### config.mk
export PLATFORM = ihp-sg13g2
export DESIGN_NAME = mem_arbiter
export DESIGN_NICKNAME = d
export VERILOG_FILES = /design/src/rtl/mem_arbiter.sv
export SDC_FILE = /design/constraint.sdc
export NUM_CORES = 1
export LEC_CHECK = 0
export ABC_AREA = 1
export BUFFER_PORTS_ARGS = -buffer_cell sg13g2_buf_2
export CAP_MARGIN = 10
export CORE_MARGIN = 24
export CORE_UTILIZATION = 50
export DETAILED_ROUTE_END_ITERATION = 10
export MAX_ROUTING_LAYER = Metal4
export PLACE_DENSITY_LB_ADDON = 0.3
export SLEW_MARGIN = 20
export SYNTH_ARGS = -nofsm -noshare
export SYNTH_HDL_FRONTEND = slang
export SYNTH_SLANG_ARGS = --single-unit
### constraint.sdc
create_clock -name clk -period 5.45 [get_ports clk]
set_input_delay 1.09 -clock clk [delete_from_list [all_inputs] [get_ports clk]]
set_output_delay 1.09 -clock clk [all_outputs]
set_load 0.03 [all_outputs]
### src/rtl/mem_arbiter.sv
// Byte-serial memory bus arbiter between instruction fetch (IF) and load/store (LS).
// Define MEM_ARB_ROUND_ROBIN_EN for round-robin contention; otherwise LS has fixed priority.
module mem_arbiter #(
   parameter int ADDR_W = 32,
   parameter int DATA_W = 32
) (
   input  logic              clk,
   input  logic              rst,
   input  logic              rdy,
   input  logic              if_req,
   input  logic [ADDR_W-1:0] if_addr,
   output logic              if_ack,
   output logic [DATA_W-1:0] if_data,
   input  logic              ls_req,
   input  logic              ls_we,
   input  logic [ADDR_W-1:0] ls_addr,
   input  logic [2:0]        ls_size,
   input  logic [DATA_W-1:0] ls_wdata,
   output logic              ls_ack,
   output logic [DATA_W-1:0] ls_rdata,
   output logic [ADDR_W-1:0] mem_a,
   output logic [7:0]        mem_dout,
   output logic              mem_wr,
   input  logic [7:0]        mem_din
);

   localparam int NBYTES = DATA_W / 8;
   localparam int IDX_W  = $clog2(NBYTES);

   typedef enum logic [1:0] {
      S_IDLE,
      S_XFER,
      S_DRAIN,
      S_ACK
   } state_t;

   // FSM and bus-side registers
   state_t              r_state;
   logic [IDX_W-1:0]    r_cnt;
   logic [ADDR_W-1:0]   r_mem_a;
   logic [7:0]          r_mem_dout;
   logic                r_mem_wr;
   logic                r_if_ack;
   logic                r_ls_ack;

   // Transfer context latched at grant
   logic [ADDR_W-1:0]   r_addr;
   logic                r_we;
   logic [DATA_W-1:0]   r_wdata;
   logic [IDX_W-1:0]    r_last_idx;
   logic                r_sel_ls;
   logic [DATA_W-1:0]   r_buf;
   logic [DATA_W-1:0]   r_if_data;
   logic [DATA_W-1:0]   r_ls_rdata;
`ifdef MEM_ARB_ROUND_ROBIN_EN
   logic                r_last_ls;
`endif

   // Combinational next-state and control
   state_t              w_state_nxt;
   logic [IDX_W-1:0]    w_cnt_nxt;
   logic [IDX_W-1:0]    w_cnt_inc;
   logic [IDX_W-1:0]    w_cnt_dec;
   logic [ADDR_W-1:0]   w_mem_a_nxt;
   logic [7:0]          w_mem_dout_nxt;
   logic                w_mem_wr_nxt;
   logic                w_if_ack_nxt;
   logic                w_ls_ack_nxt;
   logic                w_grant;
   logic                w_grant_ls;
   logic                w_grant_if;
   logic                w_ls_size_ok;
   logic [IDX_W-1:0]    w_ls_idx;
   logic                w_capture;
   logic [IDX_W-1:0]    w_cap_idx;
   logic                w_load_if;
   logic                w_load_ls;
   logic [DATA_W-1:0]   w_word;

   assign w_cnt_inc = r_cnt + 1'b1;
   assign w_cnt_dec = r_cnt - 1'b1;

`ifdef MEM_ARB_ROUND_ROBIN_EN
   // On contention the port that was not granted last wins.
   assign w_grant_ls = ls_req && (!if_req || !r_last_ls);
`else
   assign w_grant_ls = ls_req;
`endif
   assign w_grant_if = if_req && !w_grant_ls;

   always_comb begin
      w_ls_size_ok = 1'b1;
      w_ls_idx     = '0;
      case (ls_size)
         3'd1:    w_ls_idx = IDX_W'(0);
         3'd2:    w_ls_idx = IDX_W'(1);
         3'd4:    w_ls_idx = IDX_W'(3);
         default: w_ls_size_ok = 1'b0;
      endcase
   end

   always_comb begin
      // NOTE: every signal assigned here gets a default first, so no path infers a latch.
      w_state_nxt    = r_state;
      w_cnt_nxt      = r_cnt;
      w_mem_a_nxt    = '0;
      w_mem_dout_nxt = '0;
      w_mem_wr_nxt   = 1'b0;
      w_if_ack_nxt   = 1'b0;
      w_ls_ack_nxt   = 1'b0;
      w_grant        = 1'b0;
      w_capture      = 1'b0;
      w_cap_idx      = w_cnt_dec;
      w_load_if      = 1'b0;
      w_load_ls      = 1'b0;
      w_word         = r_buf;

      unique case (r_state)
         S_IDLE: begin
            if (w_grant_ls && !w_ls_size_ok) begin
               // Illegal size: no bus cycle, just acknowledge with zero data.
               w_grant      = 1'b1;
               w_state_nxt  = S_ACK;
               w_ls_ack_nxt = 1'b1;
               w_load_ls    = 1'b1;
               w_word       = '0;
            end else if (w_grant_ls || w_grant_if) begin
               w_grant        = 1'b1;
               w_state_nxt    = S_XFER;
               w_cnt_nxt      = '0;
               w_mem_a_nxt    = w_grant_ls ? ls_addr : if_addr;
               w_mem_wr_nxt   = w_grant_ls && ls_we;
               w_mem_dout_nxt = (w_grant_ls && ls_we) ? ls_wdata[7:0] : 8'h00;
            end
         end

         S_XFER: begin
            // The RAM answers one cycle late, so byte k-1 arrives while byte k is addressed.
            w_capture = (r_cnt != '0) && !r_we;
            if (r_cnt == r_last_idx) begin
               if (r_we) begin
                  w_state_nxt  = S_ACK;
                  w_if_ack_nxt = !r_sel_ls;
                  w_ls_ack_nxt = r_sel_ls;
               end else begin
                  w_state_nxt = S_DRAIN;
               end
            end else begin
               w_cnt_nxt      = w_cnt_inc;
               w_mem_a_nxt    = r_addr + ADDR_W'(w_cnt_inc);
               w_mem_wr_nxt   = r_we;
               w_mem_dout_nxt = r_we ? r_wdata[8*w_cnt_inc +: 8] : 8'h00;
            end
         end

         S_DRAIN: begin
            w_capture                    = 1'b1;
            w_cap_idx                    = r_last_idx;
            w_word[8*r_last_idx +: 8]    = mem_din;
            w_load_if                    = !r_sel_ls;
            w_load_ls                    = r_sel_ls;
            w_if_ack_nxt                 = !r_sel_ls;
            w_ls_ack_nxt                 = r_sel_ls;
            w_state_nxt                  = S_ACK;
         end

         S_ACK: begin
            w_cnt_nxt   = '0;
            w_state_nxt = S_IDLE;
         end

         default: w_state_nxt = S_IDLE;
      endcase
   end

   // FSM state and registered bus outputs; rdy low freezes everything.
   always_ff @(posedge clk or negedge rst) begin
      if (!rst) begin
         // NOTE: sequential state uses non-blocking assignments so all registers update together.
         r_state    <= S_IDLE;
         r_cnt      <= '0;
         r_mem_a    <= '0;
         r_mem_dout <= '0;
         r_mem_wr   <= 1'b0;
         r_if_ack   <= 1'b0;
         r_ls_ack   <= 1'b0;
      end else if (rdy) begin
         r_state    <= w_state_nxt;
         r_cnt      <= w_cnt_nxt;
         r_mem_a    <= w_mem_a_nxt;
         r_mem_dout <= w_mem_dout_nxt;
         r_mem_wr   <= w_mem_wr_nxt;
         r_if_ack   <= w_if_ack_nxt;
         r_ls_ack   <= w_ls_ack_nxt;
      end
   end

   // Transfer context, read assembly and returned data
   always_ff @(posedge clk or negedge rst) begin
      if (!rst) begin
         r_addr     <= '0;
         r_we       <= 1'b0;
         r_wdata    <= '0;
         r_last_idx <= '0;
         r_sel_ls   <= 1'b0;
         r_buf      <= '0;
         r_if_data  <= '0;
         r_ls_rdata <= '0;
`ifdef MEM_ARB_ROUND_ROBIN_EN
         r_last_ls  <= 1'b0;
`endif
      end else if (rdy) begin
         if (w_grant) begin
            r_addr     <= w_grant_ls ? ls_addr : if_addr;
            r_we       <= w_grant_ls && ls_we;
            r_wdata    <= w_grant_ls ? ls_wdata : '0;
            r_last_idx <= w_grant_ls ? w_ls_idx : IDX_W'(NBYTES - 1);
            r_sel_ls   <= w_grant_ls;
            r_buf      <= '0;
`ifdef MEM_ARB_ROUND_ROBIN_EN
            r_last_ls  <= w_grant_ls;
`endif
         end else if (w_capture) begin
            r_buf[8*w_cap_idx +: 8] <= mem_din;
         end
         if (w_load_if) begin
            r_if_data <= w_word;
         end
         if (w_load_ls) begin
            r_ls_rdata <= w_word;
         end
      end
   end

   assign if_ack   = r_if_ack;
   assign ls_ack   = r_ls_ack;
   assign if_data  = r_if_data;
   assign ls_rdata = r_ls_rdata;
   assign mem_a    = r_mem_a;
   assign mem_dout = r_mem_dout;
   assign mem_wr   = r_mem_wr && rdy;

endmodule
# Yosys cells after proc, flatten, opt, wreduce, memory -nomap -nowiden
# Index checks and enable logic that the tools add are counted.
# W data, S select, Z words.
[word_totals]
register_bits = 211
out_inout_bits = 107
[op_classes]
add_sub_neg = 5
eq_ne = 12
shifts = 5
n_mux = 48
n_reduce_logical = 21
[ops]
columns = ["cell", "n"]
rows = [
  ["$mux W32", 8],
  ["$pmux W32 S2", 2],
  ["$neg A5 Y34", 2],
  ["$shift A8 B34 Y32 const A", 2],
  ["$shiftx A8 B34 Y32", 2],
  ["$bwmux W32", 2],
  ["$mux W8", 5],
  ["$add A32 B2 Y32", 1],
  ["$shiftx A32 B6 Y8", 1],
  ["$mux W2", 8],
  ["$pmux W8 S2", 1],
  ["$mux W1", 14],
  ["$ne A2 B2 Y1 const B", 4],
  ["$pmux W1 S2", 4],
  ["$pmux W2 S4", 1],
  ["$reduce_and A2 Y1", 4],
  ["$pmux W2 S3", 1],
  ["$logic_and A1 B1 Y1", 5],
  ["$reduce_and A5 Y1", 1],
  ["$eq A2 B2 Y1 const B", 2],
  ["$logic_not A1 Y1", 4],
  ["$pmux W2 S2", 1],
  ["$reduce_bool A2 Y1", 2],
  ["$eq A3 B1 Y1 const B", 1],
  ["13 further kinds", 13],
]

# Longest topological paths before layout
# Gate-level depths: netlist of the first run.
[logic_depth]
depth_word = 9
ltp_mapped = 16
depth_no_buf = 14

# Worst setup path after synthesis of the first run
# Ideal clock, no wire load.
[synth_path]
kind = "input to output"
startpoint = "input rdy"
endpoint = "output mem_wr"
arrival_ps = 1412
path_slack_ps = 2948
stages = 3
cell_sequence = "buf_1 -> nand2_1 -> inv_1"
[synth_between]
elab_chain_cells = 1
[synth_rtl]
columns = ["element", "line_no", "text"]
rows = [
  ["from (decl)", "9", "input logic rdy,"],
  ["$logic_and A1 B1 Y1", "241", "assign mem_wr = r_mem_wr && rdy;"],
  ["to (decl)", "23", "output logic mem_wr,"],
]
# No other way between the ends.

# Worst setup path in the final report of the first run
# Same ends and word-level chain as after synthesis.

==> results.md, run 1 <==
- On the worst path, the slowest cell contributes a delay of 0.15 ns.
- Post-CTS timing repair inserted 0 buffers for setup.
- The endpoint identified for the worst register-to-register timing path is mem_a[31].
- The net switching power of the design is 1.816 mW.
- The area growth from synthesis to layout is 20.48%.
- The total area of sequential cells is 0.01034 mm2.
- The number of clock buffers inserted by TritonCTS is 32.
- Hold is met by 0.2834 ns.
- The cell area after synthesis is 0.01820 mm2.
- The peak fanout along the critical path is 8.
- The reg-to-reg setup timing slack is 2.93 ns.
- Timing analysis after detailed placement gives a worst setup slack of 2.564 ns.
- The highest metal layer carrying signal wires in the routed design is Metal4.
- The proportion of power drawn by combinational gates is 0.273.
- The hold-critical path endpoint is ls_rdata[13].
- The initial DRC count is 379.
- The final standard cell utilization of the core is 0.6213.
- The data required time at the worst endpoint is 4.36 ns.
- Together, buffers and inverters on the worst path number 4.
- STA classifies the critical path startpoint as a primary input.
- Setup violations remaining at the end of the flow were counted as 0.
- Total power for the finished layout comes to 6.176 mW.
- After the flow finishes, the layout carries non-filler instances totaling 1,469.
- The count of endpoints failing hold in the final timing report is 0.
- In the final layout, the share of cells above drive strength 1 is 0.1797.
- The die covers 0.05703 mm2.
- The vias per cell is 6.142.
- After clock tree synthesis, the clock-pin slew on the worst setup and hold paths is 0.02 ns.
- The source of the worst register-to-register timing path is r_cnt[1].
- The worst hold path begins at ls_rdata[13].
- After layout, the minimum clock period comes to 2.709 ns.
- The detail route stage leaves a number of antenna-violating nets equal to 0.
- The count of yosys warnings during synthesis is 1.
- The first TritonRoute pass finished after 5 iterations.
- The congestion estimate from routability-driven global placement came to 0.7154.
- The initialized floorplan defines 49 standard-cell rows.
- The slew at the pin closest to its max-slew limit is 0.4391 ns.
- The insertion delay to the later sink of the worst-skew pair is 0.31 ns.
- Summing all multi-input logic gate instances after layout gives 0.006643 mm2.
- The post-detailed-route DRC marker count is 0.
- The internal portion of the total power is 4.359 mW.
- Gates resized during post-CTS repair numbered 0.
- Power spread over the standard cell area amounts to 281.6 mW/mm2.
- Clock tree synthesis selected as its root buffer the cell buf_8.
- In the detailed route, the total length drawn on Metal3 is 19,110 um.
- The most numerous cell type found on the critical path is buf_2.
- The floorplan step set the die width to 238.8 um.
- The mean cell area of the mapped netlist is 15.64 um2.
- The CTS H-tree depth is 2.
- The number of global-route vias before repair came to 9,226.
- By area the synthesized netlist is led by dfrbpq_1 57%, o21ai_1 9.6%, nand2_1 7.5%.
- The effective utilization at floorplan is 0.5157.
- Once detailed placement completed, the half-perimeter wirelength came to 32,360 um.
- Walking the worst path, the cells encountered are buf_2 -> buf_1 -> nand2_1 -> inv_1 -> buf_2.
- The sum of routed wire segments on Metal2 is 20,460 um.
- The repair_antennas step left the layout with diodes totalling 0.
- The cell count after synthesis came out at 1,164.
- The routed wire length on Metal4 is 1120 um.
- In this run the vertical extent of the chip is 238.8 um.
- On the final layout, the worst clock skew is 0.01354 ns.
- Summed over all failing endpoints, the final setup total negative slack is 0 ns.
- With fillers left out, the area of the finished cells amounts to 0.02193 mm2.
- The core region is 0.03530 mm2.
- The data arrival time of the critical path is 1.62 ns.
- The flow ran to the end, and the final reports show no timing, DRC or antenna violations.
- The routed wirelength normalized by instance count is 27.70 um.
- Port buffering added 219 buffers.
- The final worst slack is 2.741 ns.
- The number of antenna violations at the first check in global routing came to 0.
- The cell depth of the worst setup path is 5.
- The top-level I/O count is 220.
- The share of synthesized area in the top cell type comes to 0.5680.
- The biggest area contributor in the post-synthesis netlist is dfrbpq_1.
- The cell count after placement is 1,435.
- The number of pins with negative max-slew slack in the final report is 0.
- When the netlist entered floorplanning its net count stood at 1,277.
- The proportion of power drawn by flip-flops and latches is 0.520.
- Entering global routing, the biggest net connects 9 pins.
- The routed wire length is 40,690 um.
- The max-fanout violation count was 0.
- The TritonCTS clock tree is done.
- The total overflow left after global routing is 0.
- The global router's overall resource usage is 0.1258.
- The count of fill cells added during filler insertion is 1,850.
- The first-pass GRT wire length is 61,860 um.
- The net count of the finished layout is 1,582.
- The share of total power dissipated in the clock network is 0.206.
- The worst reg-to-reg path cell count is 14.
- For this design, the slowest cell found on the critical path is buf_1.
- The via count of the routed design is 9,023.
- The largest voltage drop on the vdd net is 5.352 mV.
- Of the available clock period, the critical path in the final layout requires 0.4971.
- The worst setup path is of the in2out kind.
- The tool flagged a number of max-cap violations equal to 0.
- Of the total power, the share spent switching nets is 0.2941.
- The critical path capture point type is an output pin.
- Setup repair after global routing left no endpoint under its margin.
- Summed over all cells, the static leakage comes to 968.4 nW.
- The share of the Yosys chip area taken by registers is 0.5680.
- The count of different cell masters after synthesis is 28.
- The headroom to the max-slew limit is 0.8249.
- The worst hold path passes through 2 cells.
- The clock drives 211 sinks.
- The number of synthesized register bits is 211.
- Derived from the worst setup path, the maximum achievable clock frequency is 0.3691 GHz.
- The path type of the worst min-delay path is reg2reg.
- In this run, post-CTS hold repair placed 0 buffers.
- The placed instances occupy a cell area of 0.02050 mm2.
- The buffer depth of the longest clock path is 3.
- During tapcell insertion the tool placed 0 well taps.
- On the critical path the largest part of the delay comes from buffers and inverters.
cells in the mapped netlist:
| library cell | number |
|---|---|
| nand2_2 | 1 |
| nand3b_1 | 4 |
| nor2_1 | 117 |
| buf_4 | 2 |
| nor3_2 | 4 |
| xnor2_1 | 4 |
| nor2_2 | 3 |
| nand2_1 | 187 |
| buf_1 | 64 |
| nor2b_1 | 11 |
| nand3_1 | 35 |
| buf_16 | 1 |
| nand4_1 | 5 |
| a21oi_1 | 66 |
| buf_8 | 1 |
| and3_1 | 1 |
| dfrbpq_1 | 211 |
| inv_2 | 1 |
| inv_1 | 120 |
| mux2_1 | 2 |
| nor4_1 | 1 |
| nor3_1 | 5 |
| a21oi_2 | 2 |
| nand2b_1 | 43 |
| o21ai_1 | 192 |
| a21o_1 | 1 |
| and2_1 | 1 |
| a22oi_1 | 79 |
worst max path at each step:
| stage | slack [ns] | start | to |
|---|---|---|---|
| 2_1_floorplan | 2.95 | rdy | mem_wr |
| 3_3_place_gp | 2.61 | ls_req | mem_a[7] |
| 3_5_place_dp | 2.56 | ls_req | mem_a[7] |
| 4_1_cts | 2.72 | rdy | mem_wr |
| 5_1_grt | 2.64 | r_cnt[1] | mem_a[31] |
| 6_report | 2.74 | rdy | mem_wr |
flip-flops by register name, summed over array words and instances, names as in the netlist:
signal	cells
r_buf	32
r_sel_ls	1
if_ack	1
r_cnt	2
r_we	1
ls_ack	1
r_mem_wr	1
r_state	2
ls_rdata	32
mem_dout	8
mem_a	32
r_last_idx	2
if_data	32
r_wdata	32
r_addr	32
power groups by stage:
| stage | Combinational, mW | Sequential, mW | Clock [mW] |
|---|---|---|---|
| after floorplan | 0.865 | 3.43 | 0 |
| after global placement | 1.65 | 3.22 | 0 |
| after detailed placement | 1.68 | 3.23 | 0 |
| after CTS | 1.69 | 3.22 | 1.28 |
| after global routing | 1.87 | 3.26 | 1.33 |
| final | 1.69 | 3.21 | 1.27 |
area by class of cell:
cell class | count | share of cell area
multi-input cells | 764 | 0.3029
repair buffers | 339 | 0.1303
clock buffers | 34 | 0.06536
flip-flops and latches | 211 | 0.4713
inverters | 121 | 0.03011
cell usage in the layout, fill, tap and decap left out, drive strengths merged, types with 11 or more instances in the layout:
master and count:
a21oi 68, nand2 188, buf 373, nor2 120, nor2b 11, inv 121, a22oi 79, nand2b 43
nand3 35, o21ai 192, dfrbpq 211
kinds of logic (layout without fill, tap and decap cells):
group,Yosys count,count (layout),synth area share
AO/OA/AOI/OAI,340,340,0.1780
XOR/XNOR,4,4,0.003190
buffers and inverters,189,494,0.06720
flip-flops,211,211,0.5680
multiplexers,2,2,0.001994
AND/OR/NAND/NOR,418,418,0.1816
layer usage:
metal	vias up	track usage
Metal2	4183	0.2164
Metal4	0	0.002110
Metal5	-	-
Metal1	4661	-
Metal3	179	0.1519
worst register-to-register path, stage delays in order, from the launching register on:
cell      delay (ns)
dfrbpq_1        0.24
xnor2_1         0.16
nor2_2          0.09
a21oi_2         0.06
nor3_2          0.11
nand4_1         0.26
nor3_2          0.17
nand4_1         0.26
nor3_2          0.19
nand3_1         0.30
nor3_2          0.25
nand2_1         0.09
nand2_1         0.04
nand3_1         0.10
a21oi_2         0.08
Power figures use the tool's default switching activity.
==> run 2, diff against run 1 <==
Settings changed: ABC_AREA 1 to 0.
Clock period 5.45 ns to 2.2 ns, I/O delays scaled along.
==> run 2 against run 1 <==
Compared with the run above:
- total power up 140%
- routed wire length grew 0.90%
- register-to-register slack lost 2.4 ns
- via count shrank 8.9%
- flip-flop and latch count is the same
- final area up 3.8%
- non-clock buffer count grew 6
- global-route usage down 0.55 points
- critical path type is now reg2reg
- largest cell class unchanged
==> results.md, run 2 <==
- The clock-pin slew on the worst setup and hold paths is 0.03 ns (about the same).
- The post-route cell area is 0.02277 mm2 (+3.8%).
- The total iterations of the first detailed-routing run was 5 (unchanged).
- The count of fill cells added during filler insertion came to 1,921 (+3.8%).
- Among all flip-flop cells after synthesis, the most frequent one is dfrbpq_1.
- The cell count after placement is 1,268 (-12%).
- The total area of sequential cells is 0.01034 mm2 (unchanged).
- The biggest area contributor in the post-synthesis netlist is dfrbpq_1.
- The first-pass GRT wire length was 62,270 um (+0.67%).
- In the layout the commonest cells are 233 x buf_2, 211 x dfrbpq_1, 146 x mux2_1, 144 x nand2_1, 111 x buf_1.
- The combined buffer and inverter count along the critical path was 4 (unchanged).
- The cell area after synthesis came to 0.01950 mm2 (+7.1%).
- The flow ran to the end, and the final reports show no timing, DRC or antenna violations.
- The peak fanout along the critical path is 8 (unchanged).
- The worst hold path belongs to the class reg2reg.
- The routed wire length is 41,060 um (+0.90%).
- The post-detailed-route DRC marker count is 0 (unchanged).
- The root buffer cell is buf_8.
- The max capacitance violation total is 0 (unchanged).
- The buffer depth of the longest clock path was 3 (unchanged).
- The worst-case clock skew came to 0.003803 ns (-0.009741 ns).
- The remaining number of nets flagged by the antenna check after routing is 0 (unchanged).
- The count of endpoints failing hold in the final timing report came to 0 (unchanged).
- The power per unit of standard cell area is 661.1 mW/mm2 (+130%).
- Dividing the final minimum period by the clock period gives 0.7708.
- By count the netlist is led by 211 x dfrbpq_1, 146 x mux2_1, 144 x nand2_1.
- The total of cells resized after clock tree synthesis is 0 (unchanged).
- By area the synthesized netlist is led by dfrbpq_1 53%, mux2_1 14%, nand2_1 5.4%.
- The final standard cell utilization of the core came to 0.5988 (-0.02257).
- The count of inserted tapcells came to 0 (unchanged).
- The most common cell in the netlist is dfrbpq_1.
- The most frequent standard cell in the layout excluding fill and tap cells is buf_2.
- The area growth from synthesis to layout is 16.78%.
- The number of post-CTS setup repair buffers is 0 (unchanged).
- The via count of the routed design is 8,220 (-8.9%).
- The data arrival time of the critical path was 1.86 ns (+0.24 ns).
- The number of nets in the layout came to 1,415 (-11%).
- The leftover overflow at the end of global routing is 0 (unchanged).
- The placed instance area is 0.02134 mm2 (+4.1%).
- The headroom to the max-slew limit is 0.7644 (-0.06046).
- The number of buffers inserted by hold repair at cts is 0 (unchanged).
- The number of antenna violations at the first check in global routing is 0 (unchanged).
- The count of different cell masters after synthesis is 38 (+36%).
- The die width was 245.5 um (+2.8%).
- The die area was 0.06027 mm2 (+5.7%).
- The effective utilization at floorplan is 0.5128 (-0.002943).
- The floorplan core area came to 0.03803 mm2 (+7.8%).
- The HPWL reported at the end of detailed placement came to 32,740 um (+1.2%).
- The combined area of the multi-input logic cells is 0.007931 mm2 (+19%).
- The sequential-to-total area share from yosys stat is 0.5301 (-0.03788).
- The worst setup path is of the reg2reg kind.
- The insertion delay to the later sink of the worst-skew pair is 0.30 ns (about the same).
- Among the stages of the critical path, the cell type that occurs most often is buf_1.
- The mean cell area of the mapped netlist was 19.23 um2 (+23%).
- The vias per cell is 6.313 (+2.8%).
- The global-route track usage on Metal2 is 0.2040 (-0.01238).
- The total inserted antenna cells is 0 (unchanged).
- The final weighted congestion of routability-driven global placement came to 0.6856 (-4.2%).
- The global router's overall resource usage is 0.1203 (-0.005494).
- The post-route worst hold slack came to 0.2822 ns (-0.001201 ns).
- The family with the most delay on the worst path is buffers and inverters.
- The accumulated negative setup slack came to 0 ns (unchanged).
- The number of rows in the core area is 51 (+4.1%).
- The initial DRC count is 390 (+2.9%).
- The clock period minus final worst setup slack is 1.696 ns.
- The leakage component of the power came to 1113 nW (+15%).
- The global routing Metal3 resource utilization is 0.1479 (-0.003970).
- The TritonCTS clock tree is done.
- The busiest layer in global routing is Metal2.
- The largest voltage drop on the vdd net came to 9.050 mV (+69%).
- The data required time at the worst endpoint was 2.36 ns (-2.00 ns).
- Setup repair after global routing left no endpoint under its margin.
- The top-level I/O count is 220 (unchanged).
- The routed wirelength normalized by instance count is 31.54 um (+14%).
- The number of global-route vias before repair is 8,748 (-5.2%).
- The number of clock buffers inserted by TritonCTS is 32 (unchanged).
- The number of nets in the synthesized netlist was 1,127 (-12%).
- The number of synthesized register bits is 211 (unchanged).
- The cell count after synthesis is 1,014 (-13%).
- Static timing analysis puts the maximum clock frequency at 0.5897 GHz.
- The peak per-stage delay on the critical path is 0.27 ns (+0.12 ns).
- The fraction of layout instances using a drive strength above 1 came to 0.2181 (+0.03841).
- The slew at the pin closest to its max-slew limit is 0.5907 ns (+0.1516 ns).
- The CTS H-tree depth is 2 (unchanged).
- The max-fanout violation count is 0 (unchanged).
- The area share of the leading cell type in the synthesized netlist is 0.5301 (-0.03788).
- The count of yosys warnings during synthesis is 1 (unchanged).
- The largest individual stage delay along the critical path comes from the cell dfrbpq_1.
- The number of pins with negative max-slew slack in the final report came to 0 (unchanged).
- STA classifies the critical path startpoint as a flip-flop.
- The number of endpoints failing setup at the final stage came to 0 (unchanged).
- The Metal4 layer usage reported by global route is 0.001631 (-0.0004787).
- The largest net degree at the start of global routing is 9 (unchanged).
- The critical path capture point type is a flip-flop.
- The final standard cell count with taps included and fillers excluded was 1,302 (-11%).
- Traced cell by cell, the critical path runs through inv_1 -> a221oi_1 -> buf_1 -> buf_1 -> buf_1 -> nand4_1 -> xor2_1 -> o21ai_1.
- The die span in y was 245.5 um (+2.8%).
- The count of port buffers added during placement came to 219 (unchanged).
- The number of sinks handled by clock tree synthesis is 211 (unchanged).
run 2: cell count changes in the layout (fill, tap and decap cells not counted), sizes merged, moves of 39 or more:
cell and delta:
nand2 -43, mux2 +144, o21ai -82, nand2b -39, and2 +47, a21oi -39
inv -96, nor2 -87
run 2: where the power goes:
part,internal (mW),switching [mW],total (mW)
sequential,7.25,0.640,7.89
combinational,1.77,2.25,4.01
clock,2.07,1.08,3.15
run 2: metrics by stage:
| step | setup slack (ns) | power, mW |
|---|---|---|
| 2_1_floorplan | 0.7600 | 10.75 |
| 3_3_place_gp | 0.4222 | 11.89 |
| 3_5_place_dp | 0.3648 | 11.96 |
| 4_1_cts | 0.5057 | 15.13 |
| 5_1_grt | 0.3309 | 15.70 |
| 6_report | 0.5042 | 15.05 |
run 2: per-layer routing:
metal / routed length, um / part of all wire
Metal5: 0 / 0
Metal2: 20660 / 0.50
Metal3: 19560 / 0.48
Metal4: 837 / 0.020
run 2: final cells by class:
cell class                      count  area share
Clock buffer                       34     0.06294
Inverter                           25    0.006055
Multi-Input combinational cell    687      0.3483
Sequential cell                   211      0.4539
Timing Repair Buffer              345      0.1288
run 2: final timing paths:
kind,startpoint,to,slack (ns),cells past startpoint
worst max-delay path,r_cnt[1],mem_a[10],0.50,8
worst max register to register,r_cnt[1],mem_a[10],0.50,8
worst min-delay path,r_wdata[15],r_wdata[15],0.28,2
min in group asynchronous,rst,r_buf[21],0.56,2
max in group asynchronous,rst,ls_rdata[3],1.10,4
worst min register to register,r_wdata[15],r_wdata[15],0.28,2
run 2: logic make-up after synthesis:
family / count (synthesis) / share of synthesized area
compound gates: 188 / 0.09390
mux: 154 / 0.1515
xor+xnor: 31 / 0.02308
simple gates: 314 / 0.1382
flops: 211 / 0.5301
buf+inv: 116 / 0.06327
run 2: worst min-delay path: stages (launching register included):
cell and delay, ns:
dfrbpq_1 0.17, nand2_1 0.04, o21ai_1 0.04
==> run 3, diff against run 2 <==
Settings changed: ABC_AREA 0 to 1.
Clock period 2.2 ns to 1.37 ns, I/O delays scaled along.
==> run 3 against run 2 <==
Compared with the run above:
- first-iteration DRC count up 23%
- highest routed layer unchanged
- final area rose by 4.6%
- setup slack worse by 1.1 ns
- critical path depth is 9 higher
- non-clock buffer count grew 133
- largest power group unchanged
- the run now ends with negative setup slack unresolved
==> results.md, run 3 (synthesis results as in run 1) <==
- The initial DRC count is 480 (+23%).
- The cell depth of the worst setup path is 17 (+9).
- The max capacitance violation total is 0 (unchanged).
- The combined buffer and inverter count along the critical path is 4 (unchanged).
- The first-pass GRT wire length is 66,220 um (+6.3%).
- The worst reg2reg path endpoint is mem_a[24].
- The setup path with the least slack is of type reg2reg.
- The final standard cell count with taps included and fillers excluded is 1,608 (+24%).
- The insertion delay to the later sink of the worst-skew pair is 0.30 ns (about the same).
- The via count of the routed design is 9,465 (+15%).
- The number of rows in the core area is 49 (-3.9%).
- The number of buffers inserted by hold repair at cts is 0 (unchanged).
- The number of pins with negative max-slew slack in the final report came to 0 (unchanged).
- The accumulated negative setup slack is -10.67 ns (-10.67 ns).
- The data required time at the worst endpoint is 1.54 ns (-0.82 ns).
- The count of inserted tapcells is 0 (unchanged).
- The effective utilization at floorplan came to 0.5157 (+0.002943).
- The routed wire length on Metal3 came to 19,140 um (-2.1%).
- The leftover overflow at the end of global routing was 0 (unchanged).
- The sum of routed wire segments on Metal2 was 22,850 um (+11%).
- The achievable frequency is 0.5053 GHz (-14%).
- The number of nets in the layout is 1,721 (+22%).
- The clock period minus final worst setup slack is 1.979 ns (+0.2834 ns).
- The headroom to the max-slew limit is 0.8994 (+0.1349).
- The fraction of layout instances using a drive strength above 1 is 0.2450 (+0.02690).
- The buffer depth of the longest clock path came to 3 (unchanged).
- The critical path goes through xnor2_1 -> nor2_2 -> a21oi_2 -> nor3_2 -> nand4_1 -> nor3_2 -> nand4_1 -> buf_2 -> nor3_2 -> nand3_1 -> buf_4 -> buf_8 -> inv_8 -> nand4_1 -> nand2b_1 -> nand2_1 -> a22oi_1.
- The floorplan core area was 0.03530 mm2 (-7.2%).
- The count of port buffers added during placement is 219 (unchanged).
- The source of the worst register-to-register timing path is r_cnt[0].
- The global router's overall resource usage is 0.1347 (+0.01438).
- The slew at the pin closest to its max-slew limit is 0.2523 ns (-0.3384 ns).
- The routed wire length was 43,260 um (+5.4%).
- The overall power came to 25.37 mW (+69%).
- The routed wire length on Metal4 is 1266 um (+51%).
- The total iterations of the first detailed-routing run is 5 (unchanged).
- The number of clock buffers inserted by TritonCTS was 32 (unchanged).
- The cell count after placement was 1,560 (+23%).
- The checks that failed: negative setup slack.
- The count of fill cells added during filler insertion was 1,735 (-9.7%).
- The post-detailed-route DRC marker count came to 0 (unchanged).
- The worst-case clock skew is 0.006431 ns (+0.002627 ns).
- STA classifies the critical path startpoint as a flip-flop.
- The clock-pin slew on the worst setup and hold paths is 0.03 ns (about the same).
- The beginning of the critical path is r_cnt[0].
- The number of antenna violations at the first check in global routing is 0 (unchanged).
- The critical path capture point type is a flip-flop.
- The leakage component of the power is 886.9 nW (-20%).
- The top cell types in the final layout, fill and taps aside, are 269 x buf_2, 210 x dfrbpq_1, 192 x o21ai_1, 182 x nand2_1, 151 x buf_1.
- The die width is 238.8 um (-2.7%).
- The largest voltage drop on the vdd net is 18.85 mV (+110%).
- The endpoint of the most critical setup path is mem_a[24].
- The post-route worst hold slack came to 0.1454 ns (-0.1367 ns).
- The number of sinks handled by clock tree synthesis is 211 (unchanged).
- The reg-to-reg setup timing slack is -0.61 ns (-1.11 ns).
- The remaining number of nets flagged by the antenna check after routing was 0 (unchanged).
- The max-fanout violation count is 0 (unchanged).
- The library cell used most frequently in the layout, excluding fill and tap cells, is buf_2.
- The count of endpoints failing hold in the final timing report is 0 (unchanged).
- The vias per cell came to 5.886 (-6.8%).
- The root buffer cell is buf_8.
- The total inserted antenna cells is 0 (unchanged).
- The number of global-route vias before repair is 9,711 (+11%).
- The CTS H-tree depth came to 2 (unchanged).
- The die area is 0.05703 mm2 (-5.4%).
- The area growth from synthesis to layout is 30.81%.
- The top-level I/O count is 220 (unchanged).
- The final worst slack is -0.6092 ns (-1.113 ns).
- The flow ran to the end, but the final reports show violations.
- The die span in y is 238.8 um (-2.7%).
- The power per unit of standard cell area came to 1066 mW/mm2 (+61%).
- Setup repair after global routing could not meet its margin everywhere.
- The final standard cell utilization of the core was 0.6746 (+0.07582).
- The largest net degree at the start of global routing is 9 (unchanged).
- Broken down by cell family, the worst path's largest delay share belongs to simple AND/OR/NAND/NOR gates.
- The routed wirelength normalized by instance count is 26.90 um (-15%).
- The data arrival time of the critical path is 2.15 ns (+0.29 ns).
- The final period utilization was 1.445 (+0.6738).
- The peak per-stage delay on the critical path is 0.19 ns (-0.08 ns).
- The slowest stage of the critical path is the dfrbpq_2 cell.
- The TritonCTS clock tree is done.
- The path type of the worst min-delay path is in2reg.
- The peak fanout along the critical path is 4 (-4).
- The final weighted congestion of routability-driven global placement is 0.7148 (+4.3%).
- The number of endpoints failing setup at the final stage is 22 (+22).
- The HPWL reported at the end of detailed placement is 34,270 um (+4.7%).
- The worst reg-to-reg path cell count is 17 (+9).
## run 3: cell types whose count changed in the layout (fill, tap and decap cells not counted), sizes merged, moves of 43 or more
cell,delta
inv,+96
and2,-47
o21ai,+82
mux2,-144
buf,+133
nand2,+43
nor2,+87
## run 3: worst min-delay path: cells and delay by family
| kind | cells | cell delay, ns |
|---|---|---|
| compound gates | 1 | 0.05 |
| buf+inv | 2 | 0.09 |
## run 3: metal layers
layer | vias up | global-route usage | part of all wire
Metal5 | - | - | 0
Metal2 | 4308 | 0.2406 | 0.53
Metal3 | 228 | 0.1541 | 0.44
Metal4 | 0 | 0.004219 | 0.029
Metal1 | 4929 | - | -
## run 3: how the worst min path moves through the flow
stage | start | end | depth (start not counted)
floorplan | r_buf[0] | r_buf[0] | 2
global placement | r_buf[25] | r_buf[25] | 2
detailed placement | ls_rdata[19] | ls_rdata[19] | 2
CTS | ls_wdata[31] | r_wdata[31] | 3
global route | ls_wdata[31] | r_wdata[31] | 3
finish | ls_wdata[31] | r_wdata[31] | 3
## run 3: cell type report
| cell class | instances | area [um2] | share of cell area |
|---|---|---|---|
| Multi-Input combinational cell | 764 | 6702 | 0.2815 |
| Timing Repair Buffer | 478 | 4650 | 0.1953 |
| Clock buffer | 34 | 1433 | 0.06020 |
| Sequential cell | 211 | 10340 | 0.4342 |
| Inverter | 121 | 685.8 | 0.02880 |
## run 3: power breakdown
part | switching (mW) | internal (mW) | total (mW)
sequential | 0.938 | 11.7 | 12.6
clock | 1.75 | 3.32 | 5.07
combinational | 4.71 | 2.96 | 7.66
## run 3: timing repair
item / CTS / global route
pin swaps: 6 / 7
setup endpoints to repair: 38 / 185
setup buffers: 10 / 5
gates resized for setup: 7 / 21
## run 3: through the flow
stage               setup slack (ns)  instance area (um2)
finish                       -0.6092                23810
global route                 -0.7820                23810
CTS                          -0.5282                23700
detailed placement           -0.5772                22110
global placement             -0.5024                22100
floorplan                    -0.6102                18210
